===== src/rtl/clap_pkg.sv =====
// Shared definitions for the clap light controller slice.
// No logic of its own: constants, FSM encodings and a width helper.
// Imported by the controller top and the per-light auto-off timer.
package clap_pkg;

   // Event codes reported alongside each accepted nonzero command
   localparam logic [1:0] EVT_TOGGLE  = 2'd0;
   localparam logic [1:0] EVT_ALL_OFF = 2'd1;
   localparam logic [1:0] EVT_ALL_ON  = 2'd2;
   localparam logic [1:0] EVT_INVALID = 2'd3;

   // Controller FSM encodings
   localparam logic [1:0] ST_IDLE    = 2'd0;
   localparam logic [1:0] ST_APPLY   = 2'd1;
   localparam logic [1:0] ST_LOCKOUT = 2'd2;

   // Bits needed to hold values 0..value-1; never less than one bit so that
   // degenerate parameter choices still produce a legal vector width.
   function automatic int clogb2(input int value);
      int width;
      width = 0;
      for (int i = 0; i < 32; i++) begin
         if ((64'd1 << i) < 64'(value)) begin
            width = i + 1;
         end
      end
      return (width < 1) ? 1 : width;
   endfunction

endpackage


===== src/rtl/auto_off_timer.sv =====
// One light channel: holds the light bit and its optional auto-off countdown.
// Latency: command applied on the edge it is presented; expiry clears the light
// AUTO_OFF_CYCLES edges after it turned on. No backpressure; a command always wins.
module auto_off_timer
   import clap_pkg::*;
#(
   parameter int AUTO_OFF_CYCLES = 0
) (
   input  logic clock,
   input  logic reset,
   input  logic cmd_en,
   input  logic cmd_val,
   output logic light
);

   if (AUTO_OFF_CYCLES > 0) begin : g_timer
      localparam int CW = clogb2(AUTO_OFF_CYCLES + 1);
      localparam logic [CW-1:0] LOAD = CW'(AUTO_OFF_CYCLES);

      // The counter holds the number of edges left before the light self-clears.
      logic [CW-1:0] remain;

      // Command has priority; otherwise an on light counts down and clears at 1.
      always_ff @(posedge clock or posedge reset) begin
         if (reset) begin
            light  <= 1'b0;
            remain <= '0;
         end else if (cmd_en) begin
            light <= cmd_val;
            // Any command that lights a dark channel restarts its on-time
            if (cmd_val && !light) begin
               remain <= LOAD;
            end
         end else if (light) begin
            if (remain == CW'(1)) begin
               light <= 1'b0;
            end
            remain <= remain - CW'(1);
         end
      end
   end else begin : g_plain
      // Without a timer the light only changes on commands.
      always_ff @(posedge clock or posedge reset) begin
         if (reset) begin
            light <= 1'b0;
         end else if (cmd_en) begin
            light <= cmd_val;
         end
      end
   end

endmodule


===== src/rtl/clap_light_controller.sv =====
// Multi-channel light controller driven by clap-burst counts.
// Latency: lights and event update one edge after the accept edge.
// Backpressure: claps_ready low during the apply cycle and the post-command lockout.
module clap_light_controller
   import clap_pkg::*;
#(
   parameter int CLAPS_IN_WIDTH  = 16,
   parameter int NUM_LIGHTS      = 4,
   parameter int ALL_CLAPS       = 8,
   parameter int LOCKOUT_CYCLES  = 50000000,
   parameter int AUTO_OFF_CYCLES = 0,
   parameter int INDEX_WIDTH     = clogb2(NUM_LIGHTS)
) (
   input  logic                      clock,
   input  logic                      reset,
   input  logic [CLAPS_IN_WIDTH-1:0] claps_data,
   input  logic                      claps_valid,
   output logic                      claps_ready,
   output logic [NUM_LIGHTS-1:0]     light_state,
   output logic                      event_valid,
   output logic [1:0]                event_code,
   output logic [INDEX_WIDTH-1:0]    event_index
);

   localparam int LOCK_W = clogb2(LOCKOUT_CYCLES);
   localparam logic [LOCK_W-1:0] LOCK_LOAD =
      (LOCKOUT_CYCLES > 0) ? LOCK_W'(LOCKOUT_CYCLES - 1) : '0;
   localparam logic [CLAPS_IN_WIDTH-1:0] ALL_COUNT = CLAPS_IN_WIDTH'(ALL_CLAPS);

   logic [1:0]                state_q;
   logic [CLAPS_IN_WIDTH-1:0] count_q;
   logic [LOCK_W-1:0]         lock_q;

   logic                      apply;
   logic                      lights_off;
   logic                      dec_evt;
   logic [NUM_LIGHTS-1:0]     dec_en;
   logic [NUM_LIGHTS-1:0]     dec_val;
   logic [1:0]                dec_code;
   logic [INDEX_WIDTH-1:0]    dec_idx;

   assign apply      = (state_q == ST_APPLY);
   assign lights_off = (light_state == '0);

   // Decode the captured count into per-light commands and an event report.
   always_comb begin
      dec_en   = '0;
      dec_val  = '0;
      dec_code = EVT_INVALID;
      dec_idx  = '0;
      dec_evt  = (count_q != '0);
      if (count_q == ALL_COUNT) begin
         // All-off wins whenever anything is lit; all-on only from fully dark
         dec_en   = '1;
         dec_val  = {NUM_LIGHTS{lights_off}};
         dec_code = lights_off ? EVT_ALL_ON : EVT_ALL_OFF;
      end else begin
         for (int i = 0; i < NUM_LIGHTS; i++) begin
            if (count_q == CLAPS_IN_WIDTH'(i + 1)) begin
               dec_en[i]  = 1'b1;
               dec_val[i] = ~light_state[i];
               dec_code   = EVT_TOGGLE;
               dec_idx    = INDEX_WIDTH'(i);
            end
         end
      end
   end

   // Accept, apply and lockout sequencing with registered ready and event outputs.
   always_ff @(posedge clock or posedge reset) begin
      if (reset) begin
         state_q     <= ST_IDLE;
         count_q     <= '0;
         lock_q      <= '0;
         claps_ready <= 1'b0;
         event_valid <= 1'b0;
         event_code  <= 2'd0;
         event_index <= '0;
      end else begin
         event_valid <= 1'b0;
         case (state_q)
            ST_IDLE: begin
               if (claps_valid && claps_ready) begin
                  count_q     <= claps_data;
                  state_q     <= ST_APPLY;
                  claps_ready <= 1'b0;
               end else begin
                  claps_ready <= 1'b1;
               end
            end
            ST_APPLY: begin
               if (dec_evt) begin
                  event_valid <= 1'b1;
                  event_code  <= dec_code;
                  event_index <= dec_idx;
                  if (LOCKOUT_CYCLES == 0) begin
                     state_q     <= ST_IDLE;
                     claps_ready <= 1'b1;
                  end else begin
                     state_q <= ST_LOCKOUT;
                     lock_q  <= LOCK_LOAD;
                  end
               end else begin
                  // A zero count is silence, not a command: no echo guard needed
                  state_q     <= ST_IDLE;
                  claps_ready <= 1'b1;
               end
            end
            ST_LOCKOUT: begin
               // Counter parks at zero; the final lockout cycle reopens the input
               if (lock_q == '0) begin
                  state_q     <= ST_IDLE;
                  claps_ready <= 1'b1;
               end else begin
                  lock_q <= lock_q - LOCK_W'(1);
               end
            end
            default: begin
               state_q     <= ST_IDLE;
               claps_ready <= 1'b0;
            end
         endcase
      end
   end

   // One light channel per output bit; each owns its bit and timer.
   for (genvar g = 0; g < NUM_LIGHTS; g++) begin : g_light
      auto_off_timer #(
         .AUTO_OFF_CYCLES(AUTO_OFF_CYCLES)
      ) u_timer (
         .clock   (clock),
         .reset   (reset),
         .cmd_en  (dec_en[g] & apply),
         .cmd_val (dec_val[g]),
         .light   (light_state[g])
      );
   end

endmodule


===== config.mk =====
export PLATFORM = asap7
export DESIGN_NAME = clap_light_controller
export DESIGN_NICKNAME = d
export VERILOG_FILES = /design/src/rtl/clap_pkg.sv /design/src/rtl/auto_off_timer.sv /design/src/rtl/clap_light_controller.sv
export SDC_FILE = /design/constraint.sdc
export NUM_CORES = 1
export LEC_CHECK = 0
export BUFFER_PORTS_ARGS = -buffer_cell BUFx2_ASAP7_75t_R
export CAP_MARGIN = 20
export CORE_UTILIZATION = 23
export CORNER = BC
export DETAILED_ROUTE_END_ITERATION = 8
export PLACE_DENSITY_LB_ADDON = 0.08
export SETUP_SLACK_MARGIN = 10.0
export SYNTH_ARGS = -nofsm -noshare
export SYNTH_HDL_FRONTEND = slang
export SYNTH_SLANG_ARGS = --single-unit

===== constraint.sdc =====
# times in ps, capacitances in fF
create_clock -name clock -period 240 [get_ports clock]
set_input_delay 12 -clock clock [delete_from_list [all_inputs] [get_ports clock]]
set_output_delay 12 -clock clock [all_outputs]
set_load 0.5 [all_outputs]

-- Yosys cells after proc, flatten, opt, wreduce, memory -nomap -nowiden
Cells that the tools add are included.
- add/subtract/negate cells: 1
- equal/unequal tests: 12
- mux-type cells: 33
- bitwise operators: 8
- reduce and logical (&&, ||, !) cells: 11
- operator list (cell ; count):
    26-bit 2-to-1 mux ; 2
    26-bit case mux with 2 select lines ; 1
    16-bit by 2-bit == test with 1-bit output, second input constant ; 2
    26-bit logical NOT ; 1
    26-bit by 1-bit subtractor with 26-bit output, second input constant ; 1
    2-bit 2-to-1 mux ; 12
    16-bit by 1-bit == test with 1-bit output, second input constant ; 1
    16-bit by 3-bit == test with 1-bit output, second input constant ; 1
    16-bit by 4-bit == test with 1-bit output, second input constant ; 1
    16-bit nonzero test ; 1
    1-bit 2-to-1 mux ; 14
    4-bit 2-to-1 mux ; 2
    2-bit inequality test, second input constant ; 4
    2-bit AND reduction ; 4
    2-bit case mux with 3 select lines ; 1
    1-bit AND ; 4
    4-bit logical NOT ; 1
    1-bit NOT ; 4
    1-bit case mux with 3 select lines ; 1
    3-bit AND reduction ; 1
    2-bit by 1-bit == test with 1-bit output, second input constant ; 1
    2-bit == test, second input constant ; 1
    2-bit logical NOT ; 1
    2-bit by 1-bit inequality test with 1-bit output, second input constant ; 1
    other kinds (2) ; 2
- register bits after elaboration: 54
- input bits: 19
- output and inout bits: 10
- word-level logic and storage cells: 76

-- Longest topological paths before layout
- depth in word-level cells: 6
- gate-level depth with buffers: 9
- mapped depth without buffers: 6

-- Modules after synthesis
Synthesis repeated with hierarchy kept, for this count alone.
- cells, all modules: 311
- area total of the unflattened synthesis: 44.790 sq um
- by module, submodules not included (module ; instances ; cells each ; area an instance (sq um) ; sequential area each (sq um)):
    clap_light_controller ; 1 ; 287 ; 41.990 ; 18.954
    auto_off_timer ; 4 ; 6 ; 0.700 ; 0.379

-- Least setup slack after synthesis
Ideal clock, no wire load.
- path type: register -> register
- start: register lock_q[5]
- end: register lock_q[24]
- setup time: 14.6 ps
- arrival: 209.5 ps
- data required time: 225.4 ps
- setup slack: 15.9 ps
- cell stages (with the launch flop): 7
- buffers on the path: 1
- period minus slack after synthesis: 224.1 ps
- cells stage by stage: DFFASRHQNx1 > AND5x2 > AND4x1 > BUFx6f > AND5x2 > AND5x1 > OR2x2
- word-level cells in the longest chain between the ends: 3
- ends and longest elaborated chain (what ; line ; RTL):
    start: declaration ; clap_light_controller.sv:32 ; logic [LOCK_W-1:0] lock_q;
    start signal: assignment ; clap_light_controller.sv:115 ; lock_q <= lock_q - LOCK_W'(1);
    26-bit by 1-bit subtractor with 26-bit output or 26-bit logical NOT (tied branches) ; clap_light_controller.sv:115, clap_light_controller.sv:111 ;
    26-bit 2-to-1 mux or 2-bit inequality test (tied branches) ; - ;
    26-bit case mux with 2 select lines or 3-bit AND reduction (tied branches) ; - ;
Several ways; a longest one is shown, not always the timed one. The select of a mux whose other input is x is not followed.
A chain may end at the register's enable or synchronous reset.

-- Worst setup path in the final report
- start: register lock_q[11]
- end: register lock_q[22]
The elaborated chain is that of the path after synthesis.

==> reports/results.txt <==
Run status - completed
Post-route ant nets - 0
Final hold violation count - 0
Hold Crit Class - in2async
Starting Density - 23.4%
I/O Buffers - 28
Worst slew margin - 75.5%
Worst slack, placed - 26.7 ps
Ys flop type - DFFASRHQNx1
RR Startpoint - lock_q[11]
First-pass GRT wire length - 1590 um
Final wirelength - 1000 um
Die W - 16.0 um
Count leader, synth - DFFASRHQNx1
Die Footprint - 255 um^2
Netlist cell types - 37
TritonCTS clock tree - built
Critical path fanouts, max - 9
Worst path depth - 6
Worst VDD drop - 4.87 mV
Post-synthesis instance area - 44.9 um^2
Final setup violation count - 0
Post-DR vias/cell - 6.17
Register area share after synthesis - 45.6%
CTS max path bufs - 2
Synth Register Bits - 54
Worst setup path endpoint - lock_q[22]
Area grow syn2layout - 25.3%
IO Pins - 29
Global route overflow - 0
# placed instances - 481
Remaining DRCs - 0
H-tree depth - 2
CTS Buf Count - 5
Unrepaired setup endpoints after global routing - false
Postcts setup bufs - 0
WS Path Type - reg2reg
Worst path most repeated cell - AND4x1
Setup TNS - 0 ps
Routability cong. - 0.536
Worst-path clk slew - 25 ps
Crit path DAT - 253 ps
Final Power - 0.00150 W
Worst setup margin - 21.3 ps
Clk Latency, worst-skew pair - 47 ps
Worst path slowest cell - DFFASRHQNx1
Most frequent cells after synthesis - DFFASRHQNx1, INVx1, OA21x2, AND3x1, NAND2x1
Die H - 16.0 um
Core ar. - 192 um^2
CP peak stage delay - 54 ps
Avg WL per Cell - 1.87 um
Synth top area cells - DFFASRHQNx1, OA21x2, AND3x1, NAND2x1, INVx1
Worst-margin pin slew - 78.5 ps
Max Fclk - 4570 MHz
Drt first pass iters - 3
Crit. End Element - flop
Vias in the first global route - 3120
CP Launch Type - flop
CTS sink cnt - 54
Reg-to-Reg End - lock_q[22]
Reg2reg setup slack - 21 ps
R2R depth - 6
Pin count of the biggest net entering global routing - 55
Post-Syn Area per Cell - 0.151 um^2
# diodes - 0
Syn. warnings - 1
Fin cells - 535
Total number of vias - 3301
Final HPWL DP - 696 um
Async SR Flop Fraction - 100%
Worst Path Required - 274 ps
Share of layout cells above drive strength 1 - 37.9%
Leading area contributor after synthesis - DFFASRHQNx1
Buf/Inv on CP - 1
Top-area cell type share of the netlist area - 45.6%
Slew Viols, Final - 0
CP Cell Sequence - AND4x1 -> AND4x1 -> BUFx3 -> AND3x1 -> OA21x2 -> AO21x1
Leak pwr - 28.5 nW
# rows - 51
Gr usage total - 4.81%
Min Tclk post-route - 219 ps
Power per Cell Area - 26600 nW/um^2
Cells after Synth - 297
CTS Root Cell - BUFx4
Final nets - 451
First DRT Iteration DRCs - 61
Final Skew - 4.18 ps
Final Util - 29.3%
Fin crit share - 91.1%
Maxcap violations - 0
Critical Path Source - lock_q[11]
Family with the most delay on the worst path - simple AND/OR/NAND/NOR gates
[worst register-to-register path: stages, from the launching register on]
cell and delay (ps):
DFFASRHQNx1 54, AND4x1 36, AND4x1 34, BUFx3 24
AND3x1 27, OA21x2 19, AO21x1 13
[state kept, by name (all words and copies together), names as in the netlist]
register               count
count_q                   16
claps_ready                1
g_light.u_timer.light      4
state_q                    2
event_code                 2
event_index                2
lock_q                    26
event_valid                1
[report_power, final]
part | switching, W | total (W) | internal [W]
Clock | 0.000130 | 0.000190 | 0.0000608
Combinational | 0.000373 | 0.000706 | 0.000333
Sequential | 0.000116 | 0.000600 | 0.000483
[layout make-up]
cell class	instances	area, um^2
fillers	921	136
multi-input cells	191	20.9
flip-flops and latches	54	20.5
repair buffers	93	7.17
well taps	102	2.97
tie cells	54	2.36
inverters	33	1.52
clock buffers	5	0.510
clock inverters	3	0.292
[routing by layer]
| layer | vias to the layer above | GRT usage (%) | wire length, um |
|---|---|---|---|
| M3 | 66 | 9.94 | 509 |
| M5 | 0 | 1.05 | 20 |
| M7 | - | 0 | 0 |
| M6 | 0 | 0 | 0 |
| M1 | 1279 | - | - |
| M4 | 19 | 1.66 | 39 |
| M2 | 1937 | 10.7 | 432 |
[cells by family after synthesis]
| group | after synthesis | synth area share, % |
|---|---|---|
| XOR/XNOR | 2 | 0.715 |
| buffers and inverters | 51 | 7.60 |
| other | 1 | 0.0975 |
| AND/OR/NAND/NOR | 100 | 23.1 |
| flip-flops | 54 | 45.6 |
| AO/OA/AOI/OAI | 89 | 22.8 |
[worst min-delay path by stage]
stage	endpoint	slack, ps	cells past startpoint	from
finish	count_q[8]	10	5	reset
global route	count_q[2]	9	5	claps_data[2]
CTS	count_q[7]	0.4	4	claps_data[7]
detailed placement	count_q[13]	28	2	claps_data[13]
global placement	count_q[9]	28	2	claps_data[9]
floorplan	count_q[11]	17	1	claps_data[11]
[placed cells by master, fill, tap and decap left out, drive strengths merged, types with 5 or more instances in the layout]
cell type | synthesis | final
AND2 | 10 | 10
AND3 | 22 | 22
AND4 | 19 | 19
AND5 | 8 | 8
AO21 | 16 | 16
AO32 | 6 | 6
AOI21 | 10 | 10
BUF | 18 | 98
DFFASRHQN | 54 | 54
INV | 33 | 36
NAND2 | 19 | 19
OA21 | 25 | 25
OAI21 | 8 | 8
OAI22 | 7 | 7
OR2 | 5 | 5
OR3 | 8 | 8
TIEHI | 1 | 54
[what timing repair did]
| action | CTS | global route |
|---|---|---|
| resized for setup | 0 | 0 |
| hold endpoints to repair | 70 | 1 |
| hold buffers | 45 | 1 |
[through the flow]
step | hold slack [ps] | cell area, um^2
global placement | 28.4 | 52.1
global route | 8.88 | 56.2
floorplan | 16.9 | 47.2
finish | 9.62 | 56.2
CTS | 0.355 | 56.2
detailed placement | 28.4 | 52.1
Note: power is estimated with default switching activity, not from simulation.
